<file path="src/rtl/traffic_isect_ctrl_if.sv">
// traffic_isect_ctrl_if: pedestrian request plus lamp/phase bundle; TFLT_PED_EN selects pedestrian support in the controller
interface traffic_isect_ctrl_if;
    logic       ped_req;
    logic       ns_r, ns_y, ns_g;
    logic       ew_r, ew_y, ew_g;
    logic       walk;
    logic [2:0] phase;
    modport master (input ped_req, output ns_r, ns_y, ns_g, ew_r, ew_y, ew_g, walk, phase);
    modport slave (output ped_req, input ns_r, ns_y, ns_g, ew_r, ew_y, ew_g, walk, phase);
endinterface

</file>
<file path="src/rtl/traffic_isect_ctrl.sv">
// traffic_isect_ctrl: two-way intersection lamp sequencer with optional pedestrian walk phase (enabled by TFLT_PED_EN)
module traffic_isect_ctrl #(
    parameter int GRN_CYC  = 15,
    parameter int YEL_CYC  = 2,
    parameter int AR_CYC   = 1,
    parameter int WALK_CYC = 8,
    parameter int CNT_W    = 4
) (
    input logic clk,
    input logic rst,
    traffic_isect_ctrl_if.master bus
);
    typedef enum logic [2:0] {
        IDLE   = 3'd0,
        NS_GRN = 3'd1,
        NS_YEL = 3'd2,
        AR_A   = 3'd3,
        EW_GRN = 3'd4,
        EW_YEL = 3'd5,
        AR_B   = 3'd6,
        WALK   = 3'd7
    } state_t;

    state_t             state, state_n, nxt;
    logic [CNT_W-1:0]   timer, timer_n, dur;
    logic               go;

`ifdef TFLT_PED_EN
    logic ped_pend;
    // latch pedestrian requests until the walk phase consumes them; requests during WALK are ignored
    always_ff @(posedge clk) begin
        if (rst) ped_pend <= 1'b0;
        else     ped_pend <= (state == WALK) ? 1'b0 : ped_pend | bus.ped_req;
    end
`else
    logic unused_ped;
    assign unused_ped = bus.ped_req;
`endif

    // successor state, its duration, and whether this cycle ends the current phase
    always_comb begin
        nxt = IDLE;
        dur = '0;
        case (state)
            IDLE:   nxt = AR_B;
            NS_GRN: nxt = NS_YEL;
            NS_YEL: nxt = AR_A;
            AR_A:   nxt = EW_GRN;
            EW_GRN: nxt = EW_YEL;
            EW_YEL: nxt = AR_B;
`ifdef TFLT_PED_EN
            AR_B:   nxt = ped_pend ? WALK : NS_GRN;
            WALK:   nxt = NS_GRN;
`else
            AR_B:   nxt = NS_GRN;
`endif
            default: nxt = IDLE;
        endcase
        case (nxt)
            NS_GRN, EW_GRN: dur = CNT_W'(GRN_CYC - 1);
            NS_YEL, EW_YEL: dur = CNT_W'(YEL_CYC - 1);
            AR_A, AR_B:     dur = CNT_W'(AR_CYC - 1);
            WALK:           dur = CNT_W'(WALK_CYC - 1);
            default:        dur = '0;
        endcase
        go      = (timer == '0) || (nxt == IDLE);
        state_n = go ? nxt : state;
        timer_n = go ? dur : timer - CNT_W'(1);
    end

    // state and phase timer registers
    always_ff @(posedge clk) begin
        if (rst) begin
            state <= IDLE;
            timer <= '0;
        end else begin
            state <= state_n;
            timer <= timer_n;
        end
    end

    assign bus.phase = state;
    assign bus.ns_g  = state == NS_GRN;
    assign bus.ns_y  = state == NS_YEL;
    assign bus.ew_g  = state == EW_GRN;
    assign bus.ew_y  = state == EW_YEL;
    assign bus.ns_r  = state inside {EW_GRN, EW_YEL, AR_A, AR_B, WALK};
    assign bus.ew_r  = state inside {NS_GRN, NS_YEL, AR_A, AR_B, WALK};
`ifdef TFLT_PED_EN
    assign bus.walk  = state == WALK;
`else
    assign bus.walk  = 1'b0;
`endif
endmodule

</file>
<file path="src/flat_wrapper.sv">
// flat-port wrapper written by rule: the top's interface ports become plain ports
module traffic_isect_ctrl_flat 
#(
    parameter int GRN_CYC  = 15,
    parameter int YEL_CYC  = 2,
    parameter int AR_CYC   = 1,
    parameter int WALK_CYC = 8,
    parameter int CNT_W    = 4
)
  (clk, rst, bus_ped_req, bus_ns_r, bus_ns_y, bus_ns_g, bus_ew_r, bus_ew_y, bus_ew_g, bus_walk, bus_phase);
  traffic_isect_ctrl_if bus_i ();
  input logic clk;
  input logic rst;
  input wire logic [$bits(bus_i.ped_req)-1:0] bus_ped_req;
  output wire logic [$bits(bus_i.ns_r)-1:0] bus_ns_r;
  output wire logic [$bits(bus_i.ns_y)-1:0] bus_ns_y;
  output wire logic [$bits(bus_i.ns_g)-1:0] bus_ns_g;
  output wire logic [$bits(bus_i.ew_r)-1:0] bus_ew_r;
  output wire logic [$bits(bus_i.ew_y)-1:0] bus_ew_y;
  output wire logic [$bits(bus_i.ew_g)-1:0] bus_ew_g;
  output wire logic [$bits(bus_i.walk)-1:0] bus_walk;
  output wire logic [$bits(bus_i.phase)-1:0] bus_phase;
  assign bus_i.ped_req = bus_ped_req;
  assign bus_ns_r = bus_i.ns_r;
  assign bus_ns_y = bus_i.ns_y;
  assign bus_ns_g = bus_i.ns_g;
  assign bus_ew_r = bus_i.ew_r;
  assign bus_ew_y = bus_i.ew_y;
  assign bus_ew_g = bus_i.ew_g;
  assign bus_walk = bus_i.walk;
  assign bus_phase = bus_i.phase;
  traffic_isect_ctrl #(.GRN_CYC(GRN_CYC), .YEL_CYC(YEL_CYC), .AR_CYC(AR_CYC), .WALK_CYC(WALK_CYC), .CNT_W(CNT_W)) u_core (.clk(clk), .rst(rst), .bus(bus_i));
endmodule
</file>
<file path="config.mk">
export PLATFORM = ihp-sg13g2
export DESIGN_NAME = traffic_isect_ctrl_flat
export DESIGN_NICKNAME = d
export VERILOG_FILES = /design/src/rtl/traffic_isect_ctrl_if.sv /design/src/rtl/traffic_isect_ctrl.sv /design/src/flat_wrapper.sv
export SDC_FILE = /design/constraint.sdc
export NUM_CORES = 1
export LEC_CHECK = 0
export BUFFER_PORTS_ARGS = -buffer_cell sg13g2_buf_2
export CORE_AREA = 24 24 87 90
export CTS_BUF_LIST = sg13g2_buf_8 sg13g2_buf_16
export DETAILED_ROUTE_END_ITERATION = 8
export DIE_AREA = 0 0 111 114
export PLACE_DENSITY_LB_ADDON = 0.25
export SLEW_MARGIN = 20
export SYNTH_ARGS = -nofsm -noshare
export SYNTH_HDL_FRONTEND = slang
export SYNTH_SLANG_ARGS = --single-unit
</file>
<file path="constraint.sdc">
create_clock -name clk -period 2.15 [get_ports clk]
set_clock_uncertainty 0.05 [all_clocks]
set_input_delay 0.43 -clock clk [delete_from_list [all_inputs] [get_ports clk]]
set_output_delay 0.43 -clock clk [all_outputs]
set_load 0.02 [all_outputs]
</file>
Yosys cells after proc, flatten, opt, wreduce, memory -nomap -nowiden. Cells that the tools add are included.

Reduce and logical (&&, ||, !) cells: 9. Add/sub/neg operators: 1. Multiplexer cells: 3. Equality and inequality tests: 12.

Operators by type and width (number): == test 3 bit (second input constant) (7); one-hot mux 3 bit (6 select lines) (1); one-hot mux 4 bit (3 select lines) (1); nonzero test 5 bit (2); == test 3 x 2 -> 1 bit (second input constant) (3); == test 3 x 1 -> 1 bit (second input constant) (2); logical NOT 3 bit (2); OR reduction 2 bit (3); logical NOT 4 bit (1); two-way mux 4 bit (1); subtractor 4 x 1 -> 4 bit (second input constant) (1); logical OR 1 bit (1).

Flip-flop bits (word level): 7. Output and inout bits: 10. Bits of input ports: 3.

Depth between registers and ports, before layout.
Depth after elaboration: 7. Mapped depth: 4. Gate-level depth less buffers: 3.

Least setup slack after synthesis. Ideal clock, no wire load.

Kind: register to output. From: register u_core.state[0] (netlist: u_core.bus.phase[0]). To: output port bus_ew_y. Slack: 1023 ps. Arrival: 647 ps. Cell stages (with the launch flop): 4. Path buffers: 1. Data required time: 1670 ps. Cells stage by stage: dfrbpq_1 buf_8 and2_1 nor2b_1.

Longest elaborated chain between the ends: 1.

RTL lines: start: declaration (line traffic_isect_ctrl.sv:24) `state_t state, state_n, nxt;`; start signal: assignment (line traffic_isect_ctrl.sv:77) `state <= state_n;`; == test 3 bit (line traffic_isect_ctrl.sv:86) `assign bus.ew_y = state == EW_YEL;`; end: declaration (line flat_wrapper.sv:19) `output wire logic [$bits(bus_i.ew_y)-1:0] bus_ew_y;`.

Every way passes these cells.

Worst setup path after layout.
From: register u_core.state[2] (netlist: u_core.bus.phase[2]). To: output port bus_ew_r.

Longest elaborated chain between the ends: 2. Elaborated cells between the ends (all ways): 6.

RTL lines: == test 3 x 1 -> 1 bit (tied with other cells) (line traffic_isect_ctrl.sv:88) `assign bus.ew_r = state inside {NS_GRN, NS_YEL, AR_A, AR_B, WALK};`; nonzero test 5 bit (*) (line traffic_isect_ctrl.sv:88); end: declaration (line flat_wrapper.sv:18) `output wire logic [$bits(bus_i.ew_r)-1:0] bus_ew_r;`.

Every way passes the cells marked *; elsewhere a longest branch is shown, timed or not.

==> flow_metrics.tcl <==
set metrics [dict create \
    cts_tree "done" \
    synthFlopType "dfrbpq_1" \
    netlist_area_um2 824 \
    postCtsSetupRepairBufs 0 \
    fp.dieH_um 114 \
    route.metal4.wl_um 19 \
    layout-drive-gt1-share_pct 19.5 \
    synth_seq_area_share_pct 41.6 \
    worstReg2RegEnd "u_core.timer[0]$_SDFF_PP0_" \
    synthCells 56 \
    timing.fmax_mhz 784 \
    rr_worst_depth 4 \
    syn_area_per_cell_um2 14.7 \
    min_to "u_core.timer[3]$_SDFF_PP0_" \
    ant_nets 0 \
    clock_path_buffers 2 \
    r2r_start "u_core.timer[0]$_SDFF_PP0_" \
    min_period_ns 1.28 \
    port_buffers 10 \
    grtUsagemetal2_pct 4.90 \
    reg2reg_slack_ns 1.05 \
    dpl.hpwl_um 1200 \
    htreeDepth 1 \
    fill_cells 279 \
    crit_type "reg -> out" \
    antenna_found_initial 0 \
    grt_pass1_wl_um 2610 \
    required_ns 1.67 \
    route.detailed.drc 0 \
    clock_sinks 7 \
    cts_buffers 3 \
    busiest_layer "Metal2" \
    die-width_um 111 \
    power.density_nw_per_um2 661 \
    die-area_um2 12700 \
    wl_per_cell_um 19.6 \
    drt_wl_total_um 1510 \
    wl_metal3_um 674 \
    multi_input_area_um2 403 \
    synth_area_leader_cell "dfrbpq_1" \
    dr.first_iter.drc_count 25 \
    io_pins 13 \
    worstSetupStartpointType "flip-flop" \
    worst_slew_pin_slew_ns 0.209 \
    num_antenna_cells 0 \
    ctsHoldBuffers 0 \
    cp_slowest_cell "dfrbpq_1" \
    grtUsageTotal_pct 1.96 \
    crit_family "buffers and inverters" \
    path_buf_inv 3 \
    worstPathArrival_ns 0.80 \
    drv_fanout 0 \
    nets 81 \
    rows 16 \
    critPathMaxFanout 8 \
    wirelength_metal2_um 812 \
    first_global_vias 436 \
    metal4_usage_pct 0 \
    critPathMaxStageDelay_ns 0.17 \
    place.gp.congestion 0.461 \
    min_path_cells 2 \
    fin_ws_ns 0.874 \
    setup_tns_ns 0 \
    hp-start "u_core.timer[3]$_SDFF_PP0_" \
    crit_chain "buf_1 -> inv_1 -> nand2_1 -> nand2b_1 -> buf_2" \
    vias_per_cell 5.31 \
    yosys_warnings 1 \
    worst_setup_path_end_kind "primary output" \
    relSlewSlack_pct 91.7 \
    min_path_type "reg -> reg" \
    start_util_pct 21.7 \
    tapCellCount 0 \
    grt.overflow.total 0 \
    vias 409 \
    place_ws_ns 1.00 \
    core_area_um2 3800 \
    rsz0062_at_grt "false" \
    worstSkewPairLatency_ns 0.12 \
    drv_slew 0 \
    status "finished clean" \
    clk_pin_slew_ns 0.02 \
    cts_resized 0 \
    ys_top_cells_by_area "dfrbpq_1, a221oi_1, nand2b_1" \
    yosysMostFrequentCell "dfrbpq_1" \
    setup_viol 0 \
    synth_top_cell_area_share_pct 41.6 \
    p_leak_nw 176 \
    first_pass_iters 4 \
    fin_util_pct 26.8 \
    drv_cap 0 \
    grtUsagemetal3_pct 3.18 \
    hold_viol 0 \
    peakVddDrop_mv 2.27 \
    root_buffer "buf_8" \
    regArea_um2 343 \
    yosys.cell_types.count 22 \
    ys_top_cells_by_count "dfrbpq_1, nand2_1, nand2b_1, nor2_1" \
    grt_max_degree 9 \
    area_growth_pct 23.6 \
    min_period_over_period_pct 59.3 \
    synth_seq_cells 7 \
]
==> flip-flops by register name (all words and copies together), names as in the netlist <==
signal	cells
u_core.timer	4
u_core.bus.phase	3
==> cells by family after synthesis <==
logic type | count (synthesis) | share of synthesized area (%)
other | 2 | 1.76
AOI/OAI and AO/OA | 10 | 13.7
xor gates and xnor gates | 1 | 1.76
DFF | 7 | 41.6
buffers and inverters | 6 | 7.71
and+or+nand+nor | 30 | 33.5
==> final cells by class <==
class / instances / area share (%)
inverters: 2 / 1.07
tie cells: 8 / 5.70
clock inverters: 1 / 0.535
clock buffers: 3 / 6.95
multi-input cells: 41 / 39.6
flip-flops and latches: 7 / 33.7
repair buffers: 15 / 12.5
==> worst reg2reg max path, stage delays in order, from the launching register on <==
cell and delay, ns:
dfrbpq_1 0.22, or4_1 0.25, buf_1 0.14, or3_1 0.17, a221oi_1 0.14
==> power breakdown <==
part	internal [W]	total, W	switching [W]
Sequential	0.000235	0.000263	0.0000280
Clock	0.000104	0.000142	0.0000380
Combinational	0.000119	0.000268	0.000149
==> worst max path at each step <==
| stage | startpoint | to | slack [ns] | depth (start not counted) |
|---|---|---|---|---|
| after detailed placement | u_core.bus.phase[2]$_SDFFE_PP0P_ | bus_ew_r | 1.00 | 5 |
| final | u_core.bus.phase[2]$_SDFFE_PP0P_ | bus_ew_r | 0.87 | 5 |
| after global routing | u_core.bus.phase[2]$_SDFFE_PP0P_ | bus_ew_r | 0.77 | 5 |
| after global placement | u_core.bus.phase[2]$_SDFFE_PP0P_ | bus_ew_r | 1.01 | 5 |
| after floorplan | u_core.bus.phase[0]$_SDFFE_PP0P_ | bus_ew_y | 1.02 | 3 |
| after CTS | u_core.bus.phase[2]$_SDFFE_PP0P_ | bus_ew_r | 0.86 | 5 |
==> through the flow <==
step / instance area, µm² / hold WS, ns / total power [W] / std cells
after CTS: 1020 / 0.274 / 0.000683 / 77
final: 1020 / 0.274 / 0.000673 / 77
after detailed placement: 942 / 0.268 / 0.000537 / 73
after floorplan: 867 / 0.244 / 0.000466 / 62
after global placement: 942 / 0.275 / 0.000537 / 73
after global routing: 1020 / 0.303 / 0.000729 / 77
==> placed cells by master (no fill, tap or decap) <==
master    count
tielo         1
tiehi         7
buf_8         3
o21ai_1       4
or3_2         2
nand2b_1      6
or4_1         1
buf_1         5
and2_1        3
nor2b_1       1
nand3_1       1
buf_2        10
nor2_1        6
dfrbpq_1      7
nor4_1        1
nand2_1       6
inv_1         3
or3_1         2
a21oi_1       2
nor3_1        1
a221oi_1      4
xnor2_1       1
==> routing by layer <==
layer | share of wire, % | vias up
Metal1 | - | 230
Metal2 | 54 | 175
Metal3 | 45 | 4
Metal4 | 1.3 | 0
Metal5 | 0 | -
(Power assumes the default switching activity.)
